===== src/rtl/fpg8_control.sv =====
// fpg8_control
//   Hardwired control sequencer for the FPG8 single-bus datapath. Fetches an
//   instruction through MAR/MDR into IR (R7 is the PC), then runs the fixed
//   micro-step sequence for the IR opcode, driving every datapath strobe.
//
// Ports
//   one_shot_clock          datapath clock, all state changes on rising edge
//   reset                   synchronous active-high reset
//   start                   leaves IDLE when sampled high
//   bus_hold                debug driver owns the bus: freeze and blank strobes
//   opcode[3:0]             IR[15:12]
//   S                       shift direction (0 left, 1 right)
//   CC_N, CC_Z              comparator outputs for the current ALU result
//   ALU_control[2:0]        ALU function select
//   GPR_select[2:0]         register-file port select (Rd_1, Rd_2, Rs_1, Rs_2, R7)
//   GPR_in .. con_ROM_out   single-bit datapath strobes
//   flag_n, flag_z          latched condition flags
//   busy, halted, step[3:0] status: running, halted, cycle index in instruction
//
// Parameter
//   MEM_WAIT (1..4)         cycles each RAM read/write strobe is held

module fpg8_control #(
  parameter int MEM_WAIT = 1
) (
  input  logic       one_shot_clock,
  input  logic       reset,
  input  logic       start,
  input  logic       bus_hold,
  input  logic [3:0] opcode,
  input  logic       S,
  input  logic       CC_N,
  input  logic       CC_Z,
  output logic [2:0] ALU_control,
  output logic [2:0] GPR_select,
  output logic       GPR_in,
  output logic       GPR_out,
  output logic       IR_in,
  output logic       MAR_in,
  output logic       MDR_in,
  output logic       MDR_out,
  output logic       RAM_enable_read,
  output logic       RAM_enable_write,
  output logic       Y_in,
  output logic       Y_out,
  output logic       Y_offset_in,
  output logic       Y_shift_left,
  output logic       Y_shift_right,
  output logic       Z_in,
  output logic       Z_out,
  output logic       con_ROM_out,
  output logic       flag_n,
  output logic       flag_z,
  output logic       busy,
  output logic       halted,
  output logic [3:0] step
);

  localparam logic [2:0] ALU_PASS_BUS = 3'b000;
  localparam logic [2:0] ALU_NOT      = 3'b101;
  localparam logic [2:0] ALU_INC      = 3'b110;
  localparam logic [2:0] ALU_PASS_Y   = 3'b111;

  localparam logic [2:0] SEL_RD1 = 3'b000;
  localparam logic [2:0] SEL_RS1 = 3'b010;
  localparam logic [2:0] SEL_PC  = 3'b111;

  localparam logic [1:0] WAIT_LAST = 2'(MEM_WAIT - 1);

  typedef enum logic [2:0] {IDLE, F0, F1, F2, EX, HALTED} state_t;

  typedef struct packed {
    logic [2:0] alu;
    logic [2:0] sel;
    logic       gpr_in;
    logic       gpr_out;
    logic       ir_in;
    logic       mar_in;
    logic       mdr_in;
    logic       mdr_out;
    logic       ram_rd;
    logic       ram_wr;
    logic       y_in;
    logic       y_shl;
    logic       y_shr;
    logic       z_in;
    logic       z_out;
    logic       rom_out;
    logic       flags_latch;
  } ctrl_t;

  state_t     state_reg, state_next;
  logic [2:0] e_reg, e_next;
  logic [1:0] wait_reg, wait_next;
  logic [3:0] step_reg, step_next;
  logic       flag_n_reg, flag_z_reg;

  ctrl_t      ctrl;
  ctrl_t      ctrl_out;
  logic       last_step;
  logic       mem_step;
  logic       wait_done;
  logic       br_taken;

  assign wait_done = (wait_reg == WAIT_LAST);
  assign br_taken  = (opcode == 4'hA) ||
                     (opcode == 4'hB && flag_z_reg) ||
                     (opcode == 4'hC && flag_n_reg);

  always_comb begin
    ctrl       = '0;
    state_next = state_reg;
    e_next     = e_reg;
    wait_next  = 2'd0;
    last_step  = 1'b0;
    mem_step   = 1'b0;
    step_next  = step_reg;

    case (state_reg)
      IDLE: begin
        if (start) state_next = F0;
      end

      F0: begin
        ctrl.sel     = SEL_PC;
        ctrl.gpr_out = 1'b1;
        ctrl.mar_in  = 1'b1;
        ctrl.alu     = ALU_INC;
        ctrl.z_in    = 1'b1;
        state_next   = F1;
      end

      F1: begin
        ctrl.ram_rd = 1'b1;
        // PC <- PC+1 only once, even when the read is stretched
        if (wait_reg == 2'd0) begin
          ctrl.z_out  = 1'b1;
          ctrl.gpr_in = 1'b1;
          ctrl.sel    = SEL_PC;
        end
        if (wait_done) state_next = F2;
        else           wait_next  = wait_reg + 2'd1;
      end

      F2: begin
        ctrl.mdr_out = 1'b1;
        ctrl.ir_in   = 1'b1;
        state_next   = EX;
        e_next       = 3'd0;
      end

      EX: begin
        case (opcode)
          4'h1: begin  // LOAD
            case (e_reg)
              3'd0: begin ctrl.sel = SEL_RS1; ctrl.gpr_out = 1'b1; ctrl.mar_in = 1'b1; end
              3'd1: begin ctrl.ram_rd = 1'b1; mem_step = 1'b1; end
              default: begin
                ctrl.mdr_out = 1'b1; ctrl.gpr_in = 1'b1; ctrl.sel = SEL_RD1; last_step = 1'b1;
              end
            endcase
          end
          4'h2: begin  // STORE
            case (e_reg)
              3'd0: begin ctrl.sel = SEL_RS1; ctrl.gpr_out = 1'b1; ctrl.mar_in = 1'b1; end
              3'd1: begin ctrl.sel = SEL_RD1; ctrl.gpr_out = 1'b1; ctrl.mdr_in = 1'b1; end
              default: begin ctrl.ram_wr = 1'b1; mem_step = 1'b1; last_step = wait_done; end
            endcase
          end
          4'h3, 4'h4, 4'h5, 4'h6: begin  // ADD/SUB/AND/OR
            case (e_reg)
              3'd0: begin ctrl.sel = SEL_RS1; ctrl.gpr_out = 1'b1; ctrl.y_in = 1'b1; end
              3'd1: begin
                ctrl.sel = SEL_RD1; ctrl.gpr_out = 1'b1; ctrl.z_in = 1'b1;
                ctrl.alu = 3'(opcode - 4'd2);  // 3..6 map onto ALU codes 1..4
                ctrl.flags_latch = 1'b1;
              end
              default: begin
                ctrl.z_out = 1'b1; ctrl.gpr_in = 1'b1; ctrl.sel = SEL_RD1; last_step = 1'b1;
              end
            endcase
          end
          4'h7, 4'h8: begin  // NOT latches flags, MOV does not
            if (e_reg == 3'd0) begin
              ctrl.sel = SEL_RS1; ctrl.gpr_out = 1'b1; ctrl.z_in = 1'b1;
              ctrl.alu = (opcode == 4'h7) ? ALU_NOT : ALU_PASS_BUS;
              ctrl.flags_latch = (opcode == 4'h7);
            end else begin
              ctrl.z_out = 1'b1; ctrl.gpr_in = 1'b1; ctrl.sel = SEL_RD1; last_step = 1'b1;
            end
          end
          4'h9: begin  // SHIFT
            case (e_reg)
              3'd0: begin ctrl.sel = SEL_RS1; ctrl.gpr_out = 1'b1; ctrl.y_in = 1'b1; end
              3'd1: begin
                ctrl.y_shl = ~S; ctrl.y_shr = S;
                ctrl.alu = ALU_PASS_Y; ctrl.z_in = 1'b1; ctrl.flags_latch = 1'b1;
              end
              default: begin
                ctrl.z_out = 1'b1; ctrl.gpr_in = 1'b1; ctrl.sel = SEL_RD1; last_step = 1'b1;
              end
            endcase
          end
          4'hA, 4'hB, 4'hC: begin  // BR / BRZ / BRN
            if (!br_taken) begin
              last_step = 1'b1;
            end else if (e_reg == 3'd0) begin
              ctrl.sel = SEL_RS1; ctrl.gpr_out = 1'b1; ctrl.alu = ALU_PASS_BUS; ctrl.z_in = 1'b1;
            end else begin
              ctrl.z_out = 1'b1; ctrl.gpr_in = 1'b1; ctrl.sel = SEL_PC; last_step = 1'b1;
            end
          end
          4'hD: begin  // LDC
            ctrl.rom_out = 1'b1; ctrl.gpr_in = 1'b1; ctrl.sel = SEL_RD1; last_step = 1'b1;
          end
          default: begin  // NOP, reserved, HALT
            last_step = 1'b1;
          end
        endcase

        if (opcode == 4'hF)               state_next = HALTED;
        else if (last_step)               state_next = F0;
        else if (mem_step && !wait_done)  wait_next  = wait_reg + 2'd1;
        else                              e_next     = e_reg + 3'd1;
      end

      default: ;  // HALTED: only reset leaves
    endcase

    if (state_next == F0)
      step_next = 4'd0;
    else if (state_reg != IDLE && state_reg != HALTED && step_reg != 4'hF)
      step_next = step_reg + 4'd1;
  end

  always_ff @(posedge one_shot_clock) begin
    if (reset) begin
      state_reg  <= IDLE;
      e_reg      <= 3'd0;
      wait_reg   <= 2'd0;
      step_reg   <= 4'd0;
      flag_n_reg <= 1'b0;
      flag_z_reg <= 1'b0;
    end else if (!bus_hold) begin
      state_reg <= state_next;
      e_reg     <= e_next;
      wait_reg  <= wait_next;
      step_reg  <= step_next;
      if (ctrl.flags_latch) begin
        flag_n_reg <= CC_N;
        flag_z_reg <= CC_Z;
      end
    end
  end

  // Strobes vanish combinationally during reset and bus_hold
  assign ctrl_out = (reset || bus_hold) ? '0 : ctrl;

  assign ALU_control      = ctrl_out.alu;
  assign GPR_select       = ctrl_out.sel;
  assign GPR_in           = ctrl_out.gpr_in;
  assign GPR_out          = ctrl_out.gpr_out;
  assign IR_in            = ctrl_out.ir_in;
  assign MAR_in           = ctrl_out.mar_in;
  assign MDR_in           = ctrl_out.mdr_in;
  assign MDR_out          = ctrl_out.mdr_out;
  assign RAM_enable_read  = ctrl_out.ram_rd;
  assign RAM_enable_write = ctrl_out.ram_wr;
  assign Y_in             = ctrl_out.y_in;
  assign Y_out            = 1'b0;
  assign Y_offset_in      = 1'b0;
  assign Y_shift_left     = ctrl_out.y_shl;
  assign Y_shift_right    = ctrl_out.y_shr;
  assign Z_in             = ctrl_out.z_in;
  assign Z_out            = ctrl_out.z_out;
  assign con_ROM_out      = ctrl_out.rom_out;

  assign flag_n = flag_n_reg;
  assign flag_z = flag_z_reg;
  assign busy   = (state_reg != IDLE) && (state_reg != HALTED);
  assign halted = (state_reg == HALTED);
  assign step   = step_reg;

endmodule


===== config.mk =====
export PLATFORM = ihp-sg13g2
export DESIGN_NAME = fpg8_control
export DESIGN_NICKNAME = d
export VERILOG_FILES = /design/src/rtl/fpg8_control.sv
export SDC_FILE = /design/constraint.sdc
export NUM_CORES = 1
export LEC_CHECK = 0
export ABC_CLOCK_PERIOD_IN_PS = 2910
export BUFFER_PORTS_ARGS = -buffer_cell sg13g2_buf_2
export CORE_MARGIN = 20
export CORE_UTILIZATION = 58
export DETAILED_ROUTE_END_ITERATION = 8
export PLACE_DENSITY_LB_ADDON = 0.12
export SLEW_MARGIN = 40
export SYNTH_ARGS = -nofsm -noshare
export SYNTH_HDL_FRONTEND = slang
export SYNTH_SLANG_ARGS = --single-unit

===== constraint.sdc =====
create_clock -name one_shot_clock -period 2.91 [get_ports one_shot_clock]
set_input_delay 0.582 -clock one_shot_clock [delete_from_list [all_inputs] [get_ports one_shot_clock]]
set_output_delay 0.582 -clock one_shot_clock [all_outputs]
set_load 0.03 [all_outputs]

# Word level (Yosys, flattened, before mapping)
# Cells that the tools add are included.
# op_classes
mux	66
eq_ne	26
reduce_logical	28
bitwise_logic	2
n_addsub	4
# ops
operator	n
3-bit two-way mux	13
4-bit equality test (second input constant)	7
21-bit two-way mux	1
1-bit two-way mux	18
2-bit two-way mux	9
1-bit case mux with 2 select lines	9
3-bit case mux with 2 select lines	3
4-bit by 3-bit equality test with 1-bit output (second input constant)	4
4-bit two-way mux	4
3-bit case mux with 5 select lines	1
3-bit case mux with 4 select lines	1
5-bit OR reduction	2
3-bit by 1-bit equality test with 1-bit output (second input constant)	3
3-bit case mux with 3 select lines	1
9-bit OR reduction	1
4-bit by 2-bit equality test with 1-bit output (second input constant)	2
1-bit case mux with 4 select lines	2
2-bit case mux with 4 select lines	1
4-bit OR reduction	2
3-bit by 2-bit equality test with 1-bit output (second input constant)	2
3-bit equality test (second input constant)	2
3-bit zero test	2
2-bit inequality test (second input constant)	3
2-bit OR reduction	3
21 further kinds	30
# word_totals
ff_bits	14
out_inout_bits	30

# Logic depth before layout (Yosys ltp)
# Gate-level depths: netlist of run 1.
# logic_depth
ltp_word	13
ltp_mapped	7
depth_no_buf	6

# Worst setup path before layout of run 1
# No wires, ideal clock.
# synth_timing
path_type	input to output
from	input opcode[0]
to	output GPR_select[2]
slack_ps	734
n_path_buf	2
cell_stages	7
arrival_ps	1594
cell_sequence	buf_2 -> nand2b_1 -> nor2_1 -> a21o_1 -> nand2_1 -> o21ai_1 -> buf_1
# synth_between
elab_chain_len	8
word_cells_on_any_way	22
classes_between	12 x eq/ne; 4 x mux; 6 x reduce/logical
# synth_lines
item	line	text
start, declared	30	input logic [3:0] opcode,
4-bit equality test	107, 153	
1-bit logical AND	107	(opcode == 4'hB && flag_z_reg) ||
1-bit logical OR	106	assign br_taken = (opcode == 4'hA) ||
1-bit logical OR	107	
5-bit two-way mux	205	if (!br_taken) begin
3-bit case mux with 2 select lines (*)	153	case (opcode)
3-bit case mux with 3 select lines (*)	119	case (state_reg)
21-bit two-way mux (*)	257	assign ctrl_out = (reset || bus_hold) ? '0 : ctrl;
end, declared	35	output logic [2:0] GPR_select,
# Every way passes the cells marked *; elsewhere a longest branch is shown, timed or not.

# Worst setup path after layout of run 1
# layout_timing
from	input opcode[1]
to	output ALU_control[2]
# layout_between
elab_chain_len	6
word_cells_on_any_way	20
classes_between	1 x add/sub; 10 x eq/ne; 6 x mux; 3 x reduce/logical
# layout_lines
item	line	text
parallel branches: the longest is 3 deep, another holds 3-bit by 2-bit subtractor with 3-bit output	n/a	
3-bit case mux with 4 select lines (*)	153	
3-bit case mux with 2 select lines (*)	119	
21-bit two-way mux (*)	257	
end, declared	34	output logic [2:0] ALU_control,
# Every way passes the cells marked *.

==> qor.yml, run 1 <==
synth_commonest_cells: "25 x nor2_1, 20 x a21oi_1, 20 x o21ai_1"
worst_slack_ps: 613
crit_path_max_fanout: 8
drt_iter0_markers: 105
yosys.area_share.simple_pct: 40.6
synthDistinctLibCells: 33
nFillCells: 236
holdBufCountCts: 0
critPathCaptureType: "output pin"
row_count: 17
post-cts-setup-buffers: 0
ctsLongestPathBuffers: 2
syn_avg_cell_area_um2: 12.0
internal_power_w: 0.000307
grt.total_usage_pct: 7.11
dieHeight_um: 107
finalSetupViolations: 0
worst_pin_slew_ps: 265
clock_sinks: 14
vias: 1616
grt_pass1_vias: 1639
final_antenna_net_count: 0
fmax_mhz: 435
viasPerCell: 5.92
rsz0062_at_grt: "false"
num_io_pins: 41
core-area_um2: 4290
fin_nets: 286
initial_core_util_pct: 60.9
clockPowerShare_pct: 14.6
hpwl_um: 4590
die_w_um: 107
slew_violations: 0
drive_above_1_share_pct: 16.1
taps: 0
yosysTopAreaCell: "dfrbpq_1"
largest_reg_flops: 4
grt_remaining_overflow: 0
drv_fanout: 0
clockRootBuffer: "buf_2"
cts_made_buffers: 3
ys_top_cells_by_area: "dfrbpq_1 26%, a21oi_1 6.9%, nor2_1 6.9%, o21ai_1 6.9%, nand2b_1 5.9%"
syn2layout_area_growth_pct: 16.8
path_class: "in -> out"
wl_metal3_um: 2610
p_leak_nw: 87.2
yosysWarnings: 1
drc: 0
p_sw_share_pct: 21.3
synth_xor_area_share_pct: 2.22
fin_area_um2: 3050
p_switching_w: 0.0000829
path_clk_slew_ps: 70
cts_resized: 0
insertedDiodeCount: 0
finalClockSkew_ps: 8.59
wl_metal4_um: 295
synth_compound_area_share_pct: 20.4
ys_ff_latch: 14
place.gp.congestion: 0.486
clk_latency_ps: 170
wl_metal2_um: 2700
die_area_um2: 11500
synth-seq-area-share_pct: 26.3
seqPwrFrac_pct: 67.4
synth.most_common_cell: "nor2_1"
tns_ps: 0
p_comb_share_pct: 18.0
startpoint_type: "primary input"
synth_top_area_share_pct: 26.3
maxCapViolations: 0
synthMuxAreaShare_pct: 2.78
wl_per_cell_um: 20.5
ir_worst_vdd_v: 0.00154
cp.required_ps: 2330
hold_path_class: "reg -> reg"
min_period_ps: 2300
dr.pass1.iters: 4
fin_crit_sh_pct: 78.9
relSlewSlack_pct: 89.4
grt_pass1_wl_um: 9130
synth_comb_area_leader: "simple AND/OR/NAND/NOR gates"
grt_antenna_before_repair: 0
hold_viol_final: 0
post-place-ws_ps: 642
place_area_um2: 3020
cts_tree: "done"
netlist_area_um2: 2610
grt_start_max_net_pins: 9
wl_um: 5600
status: "finished clean"
powerDensity_nw_per_um2: 128
io_buffer_count: 38
critPathArrivalTime_ps: 1720
synthFlopType: "dfrbpq_1"
cts.htree.levels: 1
synthCells: 218
power groups by stage:
stage | registers [W] | logic (W) | clock network [W]
4_1_cts | 0.000262 | 0.0000692 | 0.0000589
6_report | 0.000263 | 0.0000700 | 0.0000569
5_1_grt | 0.000262 | 0.0000776 | 0.0000673
3_5_place_dp | 0.000268 | 0.0000690 | 0
2_1_floorplan | 0.000269 | 0.0000512 | 0
3_3_place_gp | 0.000268 | 0.0000687 | 0
area by class of cell:
class,count,area [µm²],share of cell area (%)
tie,16,116,3.80
clock buffer,3,27.2,0.892
timing repair buffer,54,461,15.1
inverter,7,38.1,1.25
multi-input combinational,179,1720,56.5
sequential,14,686,22.5
placed cells by master (no fill, tap or decap):
cell,n
a21o_1,10
a21oi_1,20
a221oi_1,3
and2_1,4
and3_1,1
and3_2,1
and4_1,1
buf_1,16
buf_2,41
dfrbpq_1,14
inv_1,7
mux2_1,4
nand2_1,16
nand2b_1,17
nand3_1,8
nand3b_1,3
nand4_1,3
nor2_1,25
nor2_2,1
nor2b_1,7
nor3_1,14
nor4_1,6
nor4_2,1
o21ai_1,20
or2_1,8
or3_1,1
or4_1,1
tiehi,14
tielo,2
xnor2_1,3
xor2_1,1
layer usage:
metal / GRT usage (%) / up-vias / part of all wire [%]
Metal1: - / 860 / -
Metal2: 17.5 / 699 / 48
Metal3: 11.6 / 57 / 47
Metal4: 0 / 0 / 5.3
Metal5: 0 / - / 0
per-stage QoR:
stage,instances,util [%],total power (W),hold WS (ps)
finish,273,71.2,0.000390,297
detailed placement,270,70.5,0.000337,275
floorplan,232,-,0.000320,263
global route,273,71.2,0.000407,310
CTS,273,71.2,0.000391,297
global placement,270,70.5,0.000337,273
cells by family after synthesis:
logic type	Yosys count
buffers and inverters	23
other	2
AND/OR/NAND/NOR	118
multiplexers	4
AO/OA/AOI/OAI	53
XOR/XNOR	4
flip-flops	14
worst max-delay path, stage by stage:
cell,delay (ps)
buf_2,70
buf_1,150
nand2_1,180
nand2b_1,120
a21oi_1,90
o21ai_1,150
nor2_1,120
a21o_1,130
buf_2,120
worst paths after layout:
| kind | start | endpoint | slack [ps] | cells after the start |
|---|---|---|---|---|
| max | opcode[1] | ALU_control[2] | 610 | 9 |
| min | e_reg[2] | e_reg[2] | 300 | 1 |
| max reg2reg | state_reg[2] | flag_z | 1570 | 7 |
| min reg2reg | e_reg[2] | e_reg[2] | 300 | 1 |
Power figures use the tool's default switching activity.
==> run 2: changes to the inputs <==
--- a/config.mk
+++ b/config.mk
@@ -5,10 +5,10 @@
 export SDC_FILE = /design/constraint.sdc
 export NUM_CORES = 1
 export LEC_CHECK = 0
-export ABC_CLOCK_PERIOD_IN_PS = 2910
+export ABC_CLOCK_PERIOD_IN_PS = 1900
 export BUFFER_PORTS_ARGS = -buffer_cell sg13g2_buf_2
 export CORE_MARGIN = 20
-export CORE_UTILIZATION = 58
+export CORE_UTILIZATION = 50
 export DETAILED_ROUTE_END_ITERATION = 8
 export PLACE_DENSITY_LB_ADDON = 0.12
 export SLEW_MARGIN = 40
==> constraint.sdc (replaced) <==
create_clock -name one_shot_clock -period 1.9 [get_ports one_shot_clock]
set_input_delay 0.38 -clock one_shot_clock [delete_from_list [all_inputs] [get_ports one_shot_clock]]
set_output_delay 0.38 -clock one_shot_clock [all_outputs]
set_load 0.03 [all_outputs]
==> run 2 against run 1 <==
- sequential power up 54%
- sequential share of layout area down 0.36 points
- flip-flop and latch count unchanged
==> qor.yml, run 2 (synthesized netlist as in run 1, its figures left out) <==
status: "finished clean"
fin_nets: 290
drive_above_1_share_pct: 16.6
dp.cells: 274
place.gp.congestion: 0.527
fmax_mhz: 578
cts.htree.levels: 1
drc: 0
die_w_um: 112
viasPerCell: 5.84
hpwl_um: 4910
critPathArrivalTime_ps: 1350
wl_per_cell_um: 21.3
taps: 0
vias: 1619
crit_path_max_fanout: 8
layout_commonest_cell: "buf_2"
drv_fanout: 0
grt_pass1_wl_um: 9830
clk_latency_ps: 170
p_leak_nw: 122
syn2layout_area_growth_pct: 18.7
clockRootBuffer: "buf_4"
dr.pass1.iters: 4
grt_start_max_net_pins: 9
dieHeight_um: 112
finalSetupViolations: 0
slew_violations: 0
cts_resized: 0
hold_path_class: "reg -> reg"
cts_tree: "done"
row_count: 18
maxCapViolations: 0
fin_crit_sh_pct: 91.1
path_clk_slew_ps: 50
die_area_um2: 12600
initial_core_util_pct: 53.3
finalClockSkew_ps: 0.268
tns_ps: 0
ctsLongestPathBuffers: 2
post-cts-setup-buffers: 0
insertedDiodeCount: 0
relSlewSlack_pct: 87.9
largest_reg_flops: 4
grt_remaining_overflow: 0
report.power.total_w: 0.000634
place_area_um2: 3060
powerDensity_nw_per_um2: 204
hold_viol_final: 0
core-area_um2: 4900
critPathCaptureType: "output pin"
ir_worst_vdd_v: 0.00239
worst_pin_slew_ps: 304
holdBufCountCts: 0
layout.cells.most_common_list: "40 x buf_2, 25 x nor2_1, 20 x o21ai_1, 20 x a21oi_1, 18 x buf_1"
path_class: "in -> out"
holdWs_ps: 290
cts_made_buffers: 3
grt.total_usage_pct: 6.76
cp.required_ps: 1520
drt_iter0_markers: 64
grt_pass1_vias: 1680
final_antenna_net_count: 0
grt_antenna_before_repair: 0
fin_area_um2: 3100
startpoint_type: "primary input"
io_buffer_count: 38
stdcell_count: 277
num_io_pins: 41
min_period_ps: 1730
wl_um: 5890
nFillCells: 296
rsz0062_at_grt: "false"
clock_sinks: 14
[run 2: changes by cell type in the layout (fill, tap and decap cells not counted), sizes merged]
cell / delta
buf: +4
[run 2: final cells by class]
cell class              count  area [µm²]  share of cell area, %
clock buffers               3        43.5                   1.40
inverters                   7        38.1                   1.23
repair buffers             58         494                   15.9
multi-input cells         179        1720                   55.6
tie cells                  16         116                   3.74
flip-flops and latches     14         686                   22.1
[run 2: critical path, stage by stage]
cell	delay [ps]
buf_2	60
buf_1	150
nand2b_1	110
a21oi_1	80
a21o_1	150
a21oi_1	90
o21ai_1	100
a21o_1	120
buf_2	110
[run 2: report_power, final]
part	switching (W)	internal [W]	total [W]
Combinational	0.0000696	0.0000401	0.000110
Sequential	0.00000411	0.000402	0.000406
Clock	0.0000595	0.0000583	0.000118
[run 2: worst paths after layout]
| check | from | to | slack [ps] | depth (start not counted) |
|---|---|---|---|---|
| setup / recovery | opcode[1] | GPR_in | 170 | 9 |
| hold / removal | e_reg[2] | e_reg[2] | 290 | 1 |
| setup reg to reg | state_reg[0] | step[3] | 570 | 7 |
| hold reg to reg | e_reg[2] | e_reg[2] | 290 | 1 |
[run 2: routing by layer]
metal   vias to the layer above  GRT usage (%)  wire length (µm)
Metal3                       20           11.6              2940
Metal4                        0              0                75
Metal5                        -              0                 0
Metal1                      870              -                 -
Metal2                      729           15.9              2870
[run 2: stage by stage]
| stage | setup slack (ps) | utilization, % |
|---|---|---|
| floorplan | 128 | - |
| global placement | 201 | 62.4 |
| detailed placement | 195 | 62.4 |
| CTS | 196 | 63.3 |
| global route | 34.8 | 63.3 |
| finish | 169 | 63.3 |
==> run 3: changes to the inputs <==
--- a/config.mk
+++ b/config.mk
@@ -11,6 +11,7 @@
 export CORE_UTILIZATION = 50
 export DETAILED_ROUTE_END_ITERATION = 8
 export PLACE_DENSITY_LB_ADDON = 0.12
+export REMOVE_ABC_BUFFERS = 1
 export SLEW_MARGIN = 40
 export SYNTH_ARGS = -nofsm -noshare
 export SYNTH_HDL_FRONTEND = slang
==> run 3 against run 2 <==
- clock skew up 2.5 ps
- cell area down 0.12%
- fmax down 3.2%
- global-route usage down 0.091 points
- non-clock buffer count unchanged
- die area unchanged
- critical endpoint is now Z_out
- count of clock-buffer cells in the layout unchanged
- via count down 1.1%
- sequential power about the same
- critical path depth unchanged
- register-to-register slack worse by 30 ps
- largest power group unchanged
- worst hold slack about the same
==> qor.yml, run 3 (synthesized netlist as in run 1, its figures left out) <==
cts_tree: "done"
crit_path_max_fanout: 8
fin_nets: 290
cts_made_buffers: 3
worst_pin_slew_ps: 277
vias: 1601
final_antenna_net_count: 0
hpwl_um: 4900
slowest_delay_ps: 220
clockRootBuffer: "buf_4"
p_sw_share_pct: 21.0
crit_family: "simple AND/OR/NAND/NOR gates"
cts_resized: 0
post-cts-setup-buffers: 0
drt_iter0_markers: 79
post-place-ws_ps: 140
path_cells: "buf_2, buf_1, nand3b_1, a21oi_1, a21oi_1, nor4_1, nor2_1, o21ai_1, buf_2"
p_switching_w: 0.000133
tns_ps: 0
path_clk_slew_ps: 50
wl_per_cell_um: 21.7
row_count: 18
dieHeight_um: 112
holdWs_ps: 290
p_comb_share_pct: 17.3
critPathArrivalTime_ps: 1410
critPathCaptureType: "output pin"
ctsLongestPathBuffers: 2
layout_commonest_cell: "buf_2"
fin_crit_sh_pct: 94.1
largest_reg_flops: 4
grt.total_usage_pct: 6.67
worst_slack_ps: 112
seqPwrFrac_pct: 64.1
powerDensity_nw_per_um2: 204
insertedDiodeCount: 0
taps: 0
drv_fanout: 0
grt_start_max_net_pins: 9
clk_latency_ps: 180
dr.pass1.iters: 4
grt_pass1_wl_um: 9610
relSlewSlack_pct: 89.0
clock_sinks: 14
grt_remaining_overflow: 0
layout.cells.most_common_list: "38 x buf_2, 25 x nor2_1, 20 x o21ai_1, 20 x a21oi_1, 20 x buf_1"
p_leak_nw: 121
path_class: "in -> out"
drc: 0
finalClockSkew_ps: 2.80
die_area_um2: 12600
crit_buf_inv: 3
internal_power_w: 0.000500
finalSetupViolations: 0
core-area_um2: 4900
place.gp.congestion: 0.498
status: "finished clean"
holdBufCountCts: 0
clockPowerShare_pct: 18.6
die_w_um: 112
drive_above_1_share_pct: 15.9
io_buffer_count: 38
cts.htree.levels: 1
syn2layout_area_growth_pct: 18.5
viasPerCell: 5.78
slowest_stage: "nor4_1"
hold_path_class: "reg -> reg"
slew_violations: 0
cp.required_ps: 1520
rsz0062_at_grt: "false"
min_period_ps: 1790
num_io_pins: 41
fmax_mhz: 559
maxCapViolations: 0
grt_antenna_before_repair: 0
hold_viol_final: 0
ir_worst_vdd_v: 0.00264
wl_um: 6000
grt_pass1_vias: 1622
initial_core_util_pct: 53.3
startpoint_type: "primary input"
## run 3: changes by cell type in the layout (fill, tap and decap cells not counted)
cell   previous run  this run
buf_2            40        38
buf_1            18        20
## run 3: worst paths after layout
| check | from | to | slack (ps) | depth (start not counted) |
|---|---|---|---|---|
| max reg2reg | state_reg[2] | step[3] | 540 | 7 |
| max | opcode[2] | Z_out | 110 | 9 |
| min reg2reg | e_reg[2] | e_reg[2] | 290 | 1 |
| min | e_reg[2] | e_reg[2] | 290 | 1 |
## run 3: per-layer routing
layer   GRT usage [%]  wire length (µm)  part of all wire (%)
Metal5              0                 0                     0
Metal3           10.8              2840                    47
Metal2           16.6              3010                    50
Metal4              0               152                   2.5
## run 3: per-stage QoR
stage,power (W),area (µm²),instances,util (%)
2_1_floorplan,0.000473,2560,216,-
3_3_place_gp,0.000519,3050,274,62.3
3_5_place_dp,0.000519,3050,274,62.3
4_1_cts,0.000635,3100,277,63.2
5_1_grt,0.000659,3100,277,63.2
6_report,0.000633,3100,277,63.2
## run 3: layout make-up
| type | instances | area (µm²) |
|---|---|---|
| Multi-Input combinational cell | 179 | 1720 |
| Inverter | 7 | 38.1 |
| Clock buffer | 3 | 43.5 |
| Fill cell | 293 | 1800 |
| Timing Repair Buffer | 58 | 490 |
| Tie cell | 16 | 116 |
| Sequential cell | 14 | 686 |
## run 3: power by group through the flow
stage	Combinational [W]	Sequential, W	Clock, W
floorplan	0.0000605	0.000413	0
global placement	0.000108	0.000411	0
detailed placement	0.000108	0.000411	0
CTS	0.000108	0.000405	0.000121
global route	0.000122	0.000405	0.000131
finish	0.000110	0.000406	0.000118
